`src/rtl/regbank_pkg.sv`:
```
// Shared types and default sizes for the register-bank controller.
// Imported by the controller top and its port mux.
package regbank_pkg;

  localparam int DEF_NB_DATA = 32;
  localparam int DEF_NB_ADDR = 5;
  localparam int DEF_N_REGS  = 32;

  typedef enum logic [1:0] {
    ST_IDLE,
    ST_DRAIN,
    ST_CLEAR,
    ST_DUMP
  } state_t;

  typedef enum logic [1:0] {
    OP_NONE,
    OP_CLEAR,
    OP_DUMP
  } op_t;

endpackage

```
`src/rtl/regbank_port_mux.sv`:
```
// Chooses who drives the bank write port and read port 1.
// Pipeline in IDLE/DRAIN; the sequencer in CLEAR/DUMP.
module regbank_port_mux
  import regbank_pkg::*;
#(
  parameter int NB_DATA = DEF_NB_DATA,
  parameter int NB_ADDR = DEF_NB_ADDR
) (
  input  state_t             state,
  input  logic               abort,
  input  logic               wb_en,
  input  logic [NB_ADDR-1:0] wb_addr,
  input  logic [NB_DATA-1:0] wb_data,
  input  logic [NB_ADDR-1:0] id_addr,
  input  logic [NB_ADDR-1:0] cnt,
  output logic               rb_we,
  output logic [NB_ADDR-1:0] rb_waddr,
  output logic [NB_DATA-1:0] rb_wdata,
  output logic [NB_ADDR-1:0] rb_raddr
);

  always_comb begin
    rb_we    = wb_en;
    rb_waddr = wb_addr;
    rb_wdata = wb_data;
    rb_raddr = id_addr;
    unique case (1'b1)
      // a reset edge landing mid-clear must not zero the addressed reg
      (state == ST_CLEAR): begin
        rb_we    = !abort;
        rb_waddr = cnt;
        rb_wdata = '0;
      end
      (state == ST_DUMP): begin
        rb_we    = 1'b0;
        rb_raddr = cnt;
      end
      default: ;
    endcase
  end

endmodule

```
`src/rtl/regbank_controller.sv`:
```
// Arbitrates the register bank between the pipeline and debug.
// Debug ops: CLEAR zeroes r1..rN-1, DUMP streams r0..rN-1.
module regbank_controller
  import regbank_pkg::*;
#(
  parameter int NB_DATA      = DEF_NB_DATA,
  parameter int NB_ADDR      = DEF_NB_ADDR,
  parameter int N_REGS       = DEF_N_REGS,
  parameter int DRAIN_CYCLES = 2
) (
  input  logic               i_clk,
  input  logic               i_reset,
  input  logic               i_wb_write_enable,
  input  logic [NB_ADDR-1:0] i_wb_write_register,
  input  logic [NB_DATA-1:0] i_wb_write_data,
  input  logic [NB_ADDR-1:0] i_id_read_register_1,
  input  logic               i_clear_req,
  input  logic               i_dump_req,
  input  logic               i_dump_ready,
  input  logic [NB_DATA-1:0] i_rb_read_data_1,
  output logic               o_rb_write_enable,
  output logic [NB_ADDR-1:0] o_rb_write_register,
  output logic [NB_DATA-1:0] o_rb_write_data,
  output logic [NB_ADDR-1:0] o_rb_read_register_1,
  output logic               o_dump_valid,
  output logic [NB_ADDR-1:0] o_dump_addr,
  output logic [NB_DATA-1:0] o_dump_data,
  output logic               o_stall,
  output logic               o_busy,
  output logic               o_wb_dropped
);

  localparam int DW = $clog2(DRAIN_CYCLES + 1);
  localparam logic [DW-1:0] LAST_D = DW'(DRAIN_CYCLES - 1);
  localparam logic [NB_ADDR-1:0] LAST = NB_ADDR'(N_REGS - 1);

  state_t             state;
  op_t                op;
  logic [NB_ADDR-1:0] cnt;
  logic [DW-1:0]      dcnt;
  logic               owned;

  assign owned = (state == ST_CLEAR) || (state == ST_DUMP);

  always_ff @(posedge i_clk) begin
    if (!i_reset) begin
      state        <= ST_IDLE;
      op           <= OP_NONE;
      cnt          <= '0;
      dcnt         <= '0;
      o_wb_dropped <= 1'b0;
    end else begin
      if (owned && i_wb_write_enable)
        o_wb_dropped <= 1'b1;
      unique case (state)
        ST_IDLE: begin
          dcnt <= '0;
          if (i_clear_req) begin
            state <= ST_DRAIN;
            op    <= OP_CLEAR;
          end else if (i_dump_req) begin
            state <= ST_DRAIN;
            op    <= OP_DUMP;
          end
        end
        ST_DRAIN: begin
          if (dcnt == LAST_D) begin
            if (op == OP_CLEAR) begin
              state <= ST_CLEAR;
              cnt   <= NB_ADDR'(1);
            end else begin
              state <= ST_DUMP;
              cnt   <= '0;
            end
          end else begin
            dcnt <= dcnt + DW'(1);
          end
        end
        ST_CLEAR: begin
          if (cnt == LAST) begin
            state <= ST_IDLE;
            op    <= OP_NONE;
            cnt   <= '0;
          end else begin
            cnt <= cnt + NB_ADDR'(1);
          end
        end
        ST_DUMP: begin
          if (i_dump_ready) begin
            if (cnt == LAST) begin
              state <= ST_IDLE;
              op    <= OP_NONE;
              cnt   <= '0;
            end else begin
              cnt <= cnt + NB_ADDR'(1);
            end
          end
        end
        default: state <= ST_IDLE;
      endcase
    end
  end

  assign o_busy       = (state != ST_IDLE);
  assign o_stall      = o_busy;
  assign o_dump_valid = (state == ST_DUMP);
  assign o_dump_addr  = cnt;
  assign o_dump_data  = i_rb_read_data_1;

  regbank_port_mux #(
    .NB_DATA (NB_DATA),
    .NB_ADDR (NB_ADDR)
  ) u_mux (
    .state    (state),
    .abort    (!i_reset),
    .wb_en    (i_wb_write_enable),
    .wb_addr  (i_wb_write_register),
    .wb_data  (i_wb_write_data),
    .id_addr  (i_id_read_register_1),
    .cnt      (cnt),
    .rb_we    (o_rb_write_enable),
    .rb_waddr (o_rb_write_register),
    .rb_wdata (o_rb_write_data),
    .rb_raddr (o_rb_read_register_1)
  );

endmodule

```
`config.mk`:
```
export PLATFORM = asap7
export DESIGN_NAME = regbank_controller
export DESIGN_NICKNAME = d
export VERILOG_FILES = /design/src/rtl/regbank_pkg.sv /design/src/rtl/regbank_port_mux.sv /design/src/rtl/regbank_controller.sv
export SDC_FILE = /design/constraint.sdc
export NUM_CORES = 1
export LEC_CHECK = 0
export BUFFER_PORTS_ARGS = -buffer_cell BUFx2_ASAP7_75t_R
export CAP_MARGIN = 5
export CORE_MARGIN = 1
export CORE_UTILIZATION = 33
export CORNER = WC
export CTS_CLUSTER_DIAMETER = 15
export DETAILED_ROUTE_END_ITERATION = 12
export GPL_ROUTABILITY_DRIVEN = 0
export GPL_TIMING_DRIVEN = 0
export PLACE_DENSITY = 0.91
export SETUP_SLACK_MARGIN = 30.0
export SLEW_MARGIN = 5
export SYNTH_ARGS = -nofsm -noshare
export SYNTH_HDL_FRONTEND = slang
export SYNTH_SLANG_ARGS = --single-unit
```
`constraint.sdc`:
```
# times in ps, capacitances in fF
create_clock -name i_clk -period 352 [get_ports i_clk]
set_input_delay 17.6 -clock i_clk [delete_from_list [all_inputs] [get_ports i_clk]]
set_output_delay 17.6 -clock i_clk [all_outputs]
set_load 0.5 [all_outputs]
```
==> results of run 1 <==
layout make-up:
type,instances,area [sq um]
multi-input cells,112,13.36
flip-flops and latches,12,3.499
well taps,54,1.575
repair buffers,154,14.77
inverters,15,0.6853
fillers,231,16.02
plain buffers,45,4.082
clock buffers,4,0.3353
routing by layer:
layer | GRT usage | vias up | part of all wire
M1 | - | 886 | -
M2 | 0.1855 | 1131 | 0.30
M3 | 0.2090 | 247 | 0.44
M4 | 0.05696 | 90 | 0.16
M5 | 0.05374 | 0 | 0.094
M6 | 0 | 0 | 0
M7 | 0 | - | 0
layout by cell type, fill, tap and decap left out:
master / count
NAND2x2: 2
OA211x2: 3
AND2x4: 32
OA21x2: 15
OA22x2: 1
AND2x2: 4
DFFHQNx1: 12
NOR3x2: 1
OR4x1: 1
BUFx3: 19
NOR3x1: 3
OR3x1: 4
AO32x1: 1
BUFx4f: 2
AND3x1: 15
BUFx2: 130
INVx3: 1
INVx1: 14
OA31x2: 3
NOR2x2: 4
AOI21x1: 1
BUFx12f: 2
AO21x1: 15
NOR2x1: 5
BUFx6f: 50
OR5x1: 1
AO33x2: 1
cell families (layout without fill, tap and decap cells):
group	after synthesis	after routing	synth area share
flops	12	12	0.1893
simple gates	71	72	0.3541
compound gates	40	40	0.2366
buf+inv	60	218	0.2200
through the flow:
stage	TNS (ps)	hold slack [ps]	utilization	area (sq um)	power [mW]
floorplan	0	36.05	-	18.53	0.1184
global placement	-1257	77.38	0.5459	29.66	0.1548
detailed placement	-1217	77.50	0.5459	29.66	0.1559
CTS	-115.7	7.900	0.6924	37.62	0.2399
global route	-1169	6.949	0.7050	38.30	0.2580
finish	-690.4	8.686	0.7050	38.30	0.2506
state kept, by name, indices dropped and copies added (netlist names):
| register | flops |
|---|---|
| dcnt | 2 |
| o_dump_addr | 5 |
| o_wb_dropped | 1 |
| op | 2 |
| state | 2 |
worst min-delay path: stages:
cell and delay (ps):
BUFx2 24, AO21x1 28, AND2x2 27
power groups by stage:
stage          Sequential (mW)  Clock (mW)  Combinational [mW]
2_1_floorplan           0.0442           0              0.0742
3_3_place_gp            0.0445           0               0.110
3_5_place_dp            0.0445           0               0.111
4_1_cts                 0.0424      0.0222               0.175
5_1_grt                 0.0428      0.0232               0.192
6_report                0.0426      0.0221               0.186
repair_timing:
item                                    in CTS  in global routing
endpoints found under the setup margin      50                 55
gates cloned                                 4                  0
gates resized for setup                    151                 16
pin swaps                                   37                  8
setup buffers                               18                  2
hold endpoints to repair                     0                  0
worst max-delay path by stage:
stage	startpoint	endpoint	slack [ps]
3_5_place_dp	state[1]$_SDFFE_PN0P_	o_rb_write_data[21]	-42
4_1_cts	state[1]$_SDFFE_PN0P_	o_rb_read_register_1[0]	-12
6_report	state[1]$_SDFFE_PN0P_	o_rb_read_register_1[2]	-26
2_1_floorplan	o_dump_addr[0]$_SDFFE_PN0P_	state[0]$_SDFFE_PN0P_	11
5_1_grt	state[1]$_SDFFE_PN0P_	o_rb_read_register_1[2]	-36
3_3_place_gp	state[1]$_SDFFE_PN0P_	o_rb_write_data[24]	-44
==> reports/metrics.csv, run 1 <==
stage;metric;value;unit
placed_design;placed insts;368;
yosys;Ys Warns;1;
placed_design;hpwl dp;540.8;um
sta;Tightest Pin Transition;87.21;ps
global_routing;first-pass GRT wire length;1.157;mm
sta;RSZ-0062 raised after global routing;yes;
floorplanning;Core Area;54.33;sq um
pwr;Pleak;588.2;nW
placed_design;pre-CTS setup slack;-41.67;ps
final_layout;nets;423;
yosys;number of register bits inferred by synthesis;12;
setup_path;crit path buf inv count;4;
cts;CTS Buf Count;3;
pwr;Clk pwr share;0.088;
yosys;fraction of registers with async set/reset;0;
worst_hold_path;Hold Crit Class;in -> reg;
pwr;Peak VDD IR;0.001821;V
cts;Clock transition at path regs;39;ps
setup_path;crit-path max FO;7;
yosys;post-synth design cell area;18.49;sq um
placed_design;PortBufs;131;
yosys;Mapped Cells;183;
global_routing;vias in the first global route;2319;
pwr;Seq pwr share;0.170;
floorplanning;initial core utilization;0.3403;
yosys;area leader, netlist;DFFHQNx1;
worst_hold_path;Worst Hold Launch;i_wb_write_enable;
sta;crit path time final;378.1;ps
pwr;Switching Share;0.3255;
route;final WL;812;um
sta;Max Transition Viols Final;0;
setup_path;WP data arrival;360;ps
yosys;Post-synth top cells;BUFx2 (42), AND2x2 (36);
cts;Max Root-Sink Buffers;2;
final_layout;synth-to-layout area growth;107.2;%
pwr;pwr dens;6543;nW/um^2
sta;maximum clock rate;2645;MHz
yosys;Syn Nets;263;
status;outcome;complete, but fails checks;
final_layout;share of layout cells above drive strength 1;0.7895;
global_routing;GRT Total Usage;0.1032;
setup_path;slowest CP cell;DFFHQNx1;
sta;Rel. slew slack;0.7275;
cts;post-cts hold buffer count;0;
worst_hold_path;Hold Path End;o_wb_dropped$_SDFFE_PN0P_;
cts;CTS tree;done;
floorplanning;Site Rows;27;
status;failing checks;setup timing;
pwr;Int Pwr;0.1684;mW
floorplanning;Die W;9.484;um
yosys;Post-synth top flop;DFFHQNx1;
route;Via Count;2354;
route;M2 WL;244;um
route;Routed WL per cell;2.051;um
cts;Clock Latency Late Sink;63;ps
yosys;Syn Area/Cell;0.1010;sq um
pwr;combinational power share;0.742;
global_routing;gr ovfl total;0;
setup_path;reg2reg start;state[1]$_SDFFE_PN0P_;
route;Post-DRT Antenna Nets;0;
yosys;count of cell types in the netlist;22;
setup_path;R2R cell count;7;
yosys;Area contributors post-synth;DFFHQNx1 (19%), AND2x2 (17%), BUFx2 (17%);
route;Vias per Instance;5.944;
setup_path;WP depth;6;
worst_hold_path;Worst Hold Path Cells;3;
sta;clock skew;5.487;ps
floorplanning;die height;9.484;um
global_routing;largest net degree at the start of global routing;11;
setup_path;slack of the worst reg-to-reg path;-15;ps
yosys;most frequent cell after synthesis;BUFx2;
setup_path;critical path cell sequence;BUFx3 -> BUFx6f -> BUFx12f -> OA21x2 -> AO21x1 -> BUFx3;
cts;Clock Sinks;12;
route;number of remaining DRC errors;0;
setup_path;CP top delay family;buffers and inverters;
floorplanning;die area;89.95;sq um
route;routed wl M3;360;um
setup_path;Critical Path RT;334;ps
sta;final setup violation count;45;
final_layout;Cell Count, Final, Fillers Out;396;
final_layout;diode count;0;
sta;final worst slack;-26.07;ps
setup_path;slowest cell delay on critical path;96;ps
cts;root buffer cell;BUFx2;
yosys;Seq/Total Area, Yosys;0.1893;
setup_path;FF-to-FF End;state[0]$_SDFFE_PN0P_;
job;max-cap violations;0;
setup_path;CP Class;reg -> out;
sta;final worst path period share;1.074;
setup_path;Critical Path End Type;output pin;
yosys;share of the synthesized area in the top cell type;0.1893;
sta;endpoints failing hold;0;
route;First DRT Iteration DRCs;34;
floorplanning;io pins;164;
setup_path;CP Launch Type;flop;
route;M4 wire length;131;um
cts;H-tree levels;1;
route;Pre-Repair DR Iteration Count;2;
setup_path;CP dominant cell by count;BUFx3;
pwr;sw power;0.08159;mW
Note: power is estimated with default switching activity, not from simulation.
==> run 2, diff against run 1 <==
CELL_PAD_IN_SITES_DETAIL_PLACEMENT = 1   (was unset)
CELL_PAD_IN_SITES_GLOBAL_PLACEMENT = 2   (was unset)
CORE_UTILIZATION = 15   (was 33)
MAX_ROUTING_LAYER = M5   (was unset)
PLACE_DENSITY = 0.89   (was 0.91)
==> reports/metrics.csv, run 2 (synthesized netlist as in run 1, its figures left out) <==
stage;metric;value;unit;change
final_layout;nets;420;;-0.71%
floorplanning;Die W;13.10;um;+38%
setup_path;Critical Path End Type;flop;;
setup_path;slowest cell delay on critical path;89;ps;-6 ps
sta;final worst slack;-19.03;ps;+7.036 ps
final_layout;area of the multi-input gates;11.69;sq um;-12%
pwr;pwr dens;6273;nW/um^2;-4.1%
final_layout;Cell Count, Final, Fillers Out;418;;+5.6%
pwr;Switching Share;0.3286;;+0.003066
cts;CTS tree;done;;
cts;root buffer cell;BUFx4;;
job;max-cap violations;0;;unchanged
setup_path;critical path cell sequence;BUFx2 -> BUFx3 -> NOR3x2 -> AO21x1 -> OR3x1 -> AO32x1 -> BUFx3;;
setup_path;Critical Path RT;420;ps;+85 ps
pwr;Peak VDD IR;0.001636;V;-10%
setup_path;CP Launch Type;flop;;
sta;final worst path period share;1.054;;-0.01999
placed_design;pre-CTS setup slack;-56.14;ps;-14.47 ps
route;Post-DRT Antenna Nets;0;;unchanged
global_routing;gr ovfl total;0;;unchanged
setup_path;CP top delay family;buffers and inverters;;
sta;RSZ-0062 raised after global routing;yes;;
cts;Clock Sinks;12;;unchanged
pwr;Seq pwr share;0.194;;+0.024
placed_design;placed insts;394;;+7.1%
global_routing;largest net degree at the start of global routing;11;;unchanged
cts;CTS Buf Count;3;;unchanged
placed_design;placed inst area;30.41;sq um;+2.6%
sta;crit path time final;371.0;ps;-7.036 ps
final_layout;most frequent cells in the layout;BUFx2 (157), AND2x2 (28), BUFx6f (18), BUFx3 (18);;
sta;Tightest Pin Transition;82.82;ps;-4.384 ps
final_layout;number of flip-flops in the largest register;5;;unchanged
sta;Min Hold Slack;3.885;ps;-4.801 ps
route;Pre-Repair DR Iteration Count;4;;+2
pwr;Int Pwr;0.1471;mW;-13%
setup_path;crit path buf inv count;3;;-1
global_routing;GRT Total Usage;0.06403;;-0.03920
setup_path;crit-path max FO;8;;+1
sta;Max Transition Viols Final;0;;unchanged
placed_design;hpwl dp;639.1;um;+18%
cts;Clock Latency Late Sink;70;ps;+7 ps
final_layout;Final Cell Area;35.05;sq um;-8.5%
worst_hold_path;Hold Crit Class;in -> reg;;
floorplanning;die height;13.10;um;+38%
final_layout;Sequential cell area;3.499;sq um;unchanged
floorplanning;initial core utilization;0.1546;;-0.1857
cts;H-tree levels;1;;unchanged
status;failing checks;setup timing;;
floorplanning;die area;171.6;sq um;+91%
sta;Rel. slew slack;0.7412;;+0.01370
setup_path;CP Class;reg -> reg;;
setup_path;WP data arrival;439;ps;+78 ps
pwr;combinational power share;0.701;;-0.041
setup_path;CP dominant cell by count;BUFx3;;
cts;Max Root-Sink Buffers;2;;unchanged
floorplanning;io pins;164;;unchanged
placed_design;PortBufs;131;;unchanged
final_layout;diode count;0;;unchanged
cts;post-cts hold buffer count;0;;unchanged
final_layout;final core utilization;0.2932;;-0.4119
pwr;Clk pwr share;0.104;;+0.016
status;outcome;complete, but fails checks;;
final_layout;Fill cells;728;;+220%
final_layout;share of layout cells above drive strength 1;0.7811;;-0.008409
global_routing;vias in the first global route;2295;;-1.0%
route;Vias per Instance;5.306;;-11%
route;First DRT Iteration DRCs;38;;+12%
global_routing;first-pass GRT wire length;1.098;mm;-5.1%
setup_path;slowest CP cell;DFFHQNx1;;
sta;final setup violation count;46;;+2.2%
route;final WL;765;um;-5.8%
sta;endpoints failing hold;0;;unchanged
pwr;Pleak;495.4;nW;-16%
route;Routed WL per cell;1.830;um;-11%
sta;clock skew;2.717;ps;-2.770 ps
floorplanning;Core Area;119.6;sq um;+120%
cts;Clock transition at path regs;26;ps;-13 ps
final_layout;commonest non-fill, non-tap cell in the layout;BUFx2;;
route;number of remaining DRC errors;0;;unchanged
pwr;sw power;0.07225;mW;-11%
final_layout;synth-to-layout area growth;89.59;%;
route;Via Count;2218;;-5.8%
sta;maximum clock rate;2695;MHz;+1.9%
floorplanning;Site Rows;40;;+48%
-- run 2: cell count changes in the layout (fill, tap and decap cells not counted), sizes merged --
cell   delta
NAND2     -1
BUF       -3
-- run 2: power by group through the flow --
stage	combinational, mW	sequential (mW)	clock, mW
after floorplan	0.0742	0.0442	0
after global placement	0.112	0.0446	0
after detailed placement	0.114	0.0447	0
after CTS	0.141	0.0428	0.0230
after global routing	0.162	0.0430	0.0241
final	0.154	0.0427	0.0230
-- run 2: final cells by class --
type                       instances  area share
clock buffer                       3    0.008735
sequential                        12     0.09983
inverter                          15     0.01913
multi-input combinational        111      0.3336
tap                               80     0.06656
timing repair buffer             152      0.3573
buffer                            45      0.1148
-- run 2: per-layer routing --
metal  global-route usage  up-vias  wire length (um)
M1                      -      878                 -
M2                 0.1041     1045               273
M3                0.09028      214               312
M4                0.02677       81               106
M5                0.02153        0                73
M6                      -        0                 0
M7                      -        -                 0
-- run 2: metrics by stage --
step | total power [mW] | TNS [ps]
floorplan | 0.1184 | 0
global placement | 0.1569 | -1517
detailed placement | 0.1582 | -1631
CTS | 0.2063 | -748.6
global route | 0.2288 | -1259
finish | 0.2199 | -609.2
-- run 2: worst paths after layout --
| kind | end | start | slack, ps | cells after the start |
|---|---|---|---|---|
| min | state[1]$_SDFFE_PN0P_ | i_reset | 4 | 4 |
| max reg2reg | state[0]$_SDFFE_PN0P_ | state[1]$_SDFFE_PN0P_ | -19 | 7 |
| min reg2reg | dcnt[1]$_SDFFE_PN0P_ | dcnt[1]$_SDFFE_PN0P_ | 103 | 2 |
| max | state[0]$_SDFFE_PN0P_ | state[1]$_SDFFE_PN0P_ | -19 | 7 |
-- run 2: worst min-delay path, delay by kind of cell --
kind                   cells  cell delay, ps
buffers and inverters      3              56
AND/OR/NAND/NOR            1              22
-- run 2: repair_timing --
item,4_1_cts,5_1_grt
endpoints found under the hold margin,0,0
cloned,0,1
setup endpoints to repair,50,55
setup buffers,16,4
pin swaps,5,13
resized for setup,39,35
==> run 3, diff against run 2 <==
SETUP_SLACK_MARGIN = 10.0   (was 30.0)
==> reports/metrics.csv, run 3 (synthesized netlist as in run 1, its figures left out) <==
stage;metric;value;unit;change
cts;CTS tree;done;;
pwr;combinational power share;0.667;;-0.034
route;Via Count;2137;;-3.7%
floorplanning;Core Area;119.6;sq um;unchanged
setup_path;CP Launch Type;flop;;
final_layout;number of flip-flops in the largest register;5;;unchanged
sta;RSZ-0062 raised after global routing;yes;;
route;M4 wire length;98;um;-7.5%
final_layout;most frequent cells in the layout;BUFx2 (165), AND2x2 (35);;
floorplanning;io pins;164;;unchanged
floorplanning;initial core utilization;0.1546;;unchanged
placed_design;PortBufs;131;;unchanged
sta;clock skew;2.633;ps;-0.08415 ps
sta;maximum clock rate;2714;MHz;+0.69%
route;M2 WL;283;um;+3.7%
setup_path;crit-path max FO;6;;-2
route;First DRT Iteration DRCs;56;;+47%
sta;final worst slack;-16.50;ps;+2.532 ps
pwr;Pleak;438.9;nW;-11%
sta;endpoints failing hold;0;;unchanged
global_routing;first-pass GRT wire length;1.062;mm;-3.3%
setup_path;CP Class;reg -> out;;
pwr;pwr dens;5951;nW/um^2;-5.1%
global_routing;largest net degree at the start of global routing;11;;unchanged
status;failing checks;setup timing;;
sta;crit path time final;368.5;ps;-2.532 ps
sta;Rel. slew slack;0.7510;;+0.009806
cts;root buffer cell;BUFx4;;
global_routing;gr ovfl total;0;;unchanged
pwr;Final Total Pwr;0.1958;mW;-11%
floorplanning;die area;171.6;sq um;unchanged
pwr;Peak VDD IR;0.001628;V;-0.54%
route;final WL;735;um;-3.9%
setup_path;WP data arrival;351;ps;-88 ps
setup_path;Critical Path RT;334;ps;-85 ps
cts;Clock transition at path regs;24;ps;-2 ps
final_layout;synth-to-layout area growth;78.00;%;
sta;final worst path period share;1.047;;-0.007193
route;Post-DRT Antenna Nets;0;;unchanged
setup_path;slack of the worst reg-to-reg path;-11;ps;+8 ps
route;Routed WL per cell;1.788;um;-2.3%
route;number of remaining DRC errors;0;;unchanged
floorplanning;Die W;13.10;um;unchanged
global_routing;vias in the first global route;2211;;-3.7%
pwr;Seq pwr share;0.218;;+0.024
cts;Max Root-Sink Buffers;2;;unchanged
route;Vias per Instance;5.200;;-2.0%
status;outcome;complete, but fails checks;;
pwr;Switching Share;0.3349;;+0.006260
final_layout;Fill cells;751;;+3.2%
final_layout;diode count;0;;unchanged
route;Pre-Repair DR Iteration Count;3;;-1
placed_design;placed insts;394;;unchanged
job;max-cap violations;0;;unchanged
route;routed wl M3;282;um;-9.6%
global_routing;GRT Total Usage;0.06154;;-0.002490
cts;CTS Buf Count;3;;unchanged
cts;Clock Latency Late Sink;69;ps;about the same
placed_design;hpwl dp;640.4;um;+0.20%
pwr;Int Pwr;0.1298;mW;-12%
sta;final setup violation count;44;;-4.3%
final_layout;nets;413;;-1.7%
setup_path;Critical Path End Type;output pin;;
sta;Tightest Pin Transition;79.69;ps;-3.138 ps
final_layout;commonest non-fill, non-tap cell in the layout;BUFx2;;
floorplanning;Site Rows;40;;unchanged
cts;Clock Sinks;12;;unchanged
worst_hold_path;Hold Crit Class;in -> reg;;
final_layout;Cell Count, Final, Fillers Out;411;;-1.7%
pwr;Clk pwr share;0.115;;+0.011
sta;Max Transition Viols Final;0;;unchanged
final_layout;share of layout cells above drive strength 1;0.7674;;-0.01369
floorplanning;die height;13.10;um;unchanged
cts;H-tree levels;1;;unchanged
pwr;sw power;0.06558;mW;-9.2%
==> run 3: changes by cell type in the layout (fill, tap and decap cells not counted) <==
| cell | change |
|---|---|
| BUFx2 | +8 |
| AND2x2 | +7 |
| BUFx6f | -9 |
| INVx1 | +1 |
| NOR2x2 | -2 |
| BUFx3 | -4 |
| INVx2 | -1 |
| AND2x4 | -7 |
| BUFx12f | -2 |
| NOR2x1 | +2 |
==> run 3: worst paths after layout <==
check	start	end	cells after the start
min	i_wb_write_enable	o_wb_dropped$_SDFFE_PN0P_	3
max reg2reg	state[1]$_SDFFE_PN0P_	state[0]$_SDFFE_PN0P_	7
max	state[1]$_SDFFE_PN0P_	o_rb_read_register_1[2]	6
min reg2reg	dcnt[1]$_SDFFE_PN0P_	dcnt[1]$_SDFFE_PN0P_	2
==> run 3: final cells by class <==
type	instances	area [sq um]	share of cell area
multi-input combinational	111	11.17	0.3394
timing repair buffer	146	11.02	0.3350
clock buffer	3	0.3062	0.009304
sequential	12	3.499	0.1063
inverter	15	0.6561	0.01994
tap	80	2.333	0.07089
buffer	44	3.922	0.1192
==> run 3: power by group through the flow <==
stage | combinational, mW | clock (mW) | sequential [mW]
2_1_floorplan | 0.0734 | 0 | 0.0441
3_3_place_gp | 0.111 | 0 | 0.0445
3_5_place_dp | 0.113 | 0 | 0.0445
4_1_cts | 0.128 | 0.0229 | 0.0427
5_1_grt | 0.138 | 0.0240 | 0.0431
6_report | 0.131 | 0.0226 | 0.0427
==> run 3: what timing repair did <==
action                                  in CTS  in global routing
setup buffers                               11                  4
endpoints found under the setup margin      47                 48
pin swaps                                    2                  2
gates resized for setup                     34                  8
hold buffers                                 0                  0
==> run 3: routing by layer <==
metal | track usage | part of all wire | vias up
M1 | - | - | 864
M2 | 0.1065 | 0.39 | 1014
M3 | 0.08376 | 0.38 | 187
M4 | 0.02464 | 0.13 | 72
M5 | 0.01859 | 0.097 | 0
M6 | - | 0 | 0
M7 | - | 0 | -
==> run 3: metrics by stage <==
step           setup slack (ps)  cell area (sq um)    util  hold slack, ps  TNS (ps)
6_report                 -16.50              32.91  0.2752           7.148    -423.1
5_1_grt                  -29.33              32.91  0.2752           7.982     -1183
4_1_cts                  -15.02              32.40  0.2710           6.673    -500.8
3_5_place_dp             -64.08              30.38  0.2541           77.60     -1863
3_3_place_gp             -56.09              30.38  0.2541           77.56     -1669
2_1_floorplan             10.58              18.50       -           36.05         0
==> run 3: critical path, cell delays in order (launching register included) <==
cell and delay, ps:
DFFHQNx1 90, BUFx3 40, BUFx6f 29, BUFx12f 27, OA21x2 35, AO21x1 33, BUFx3 28
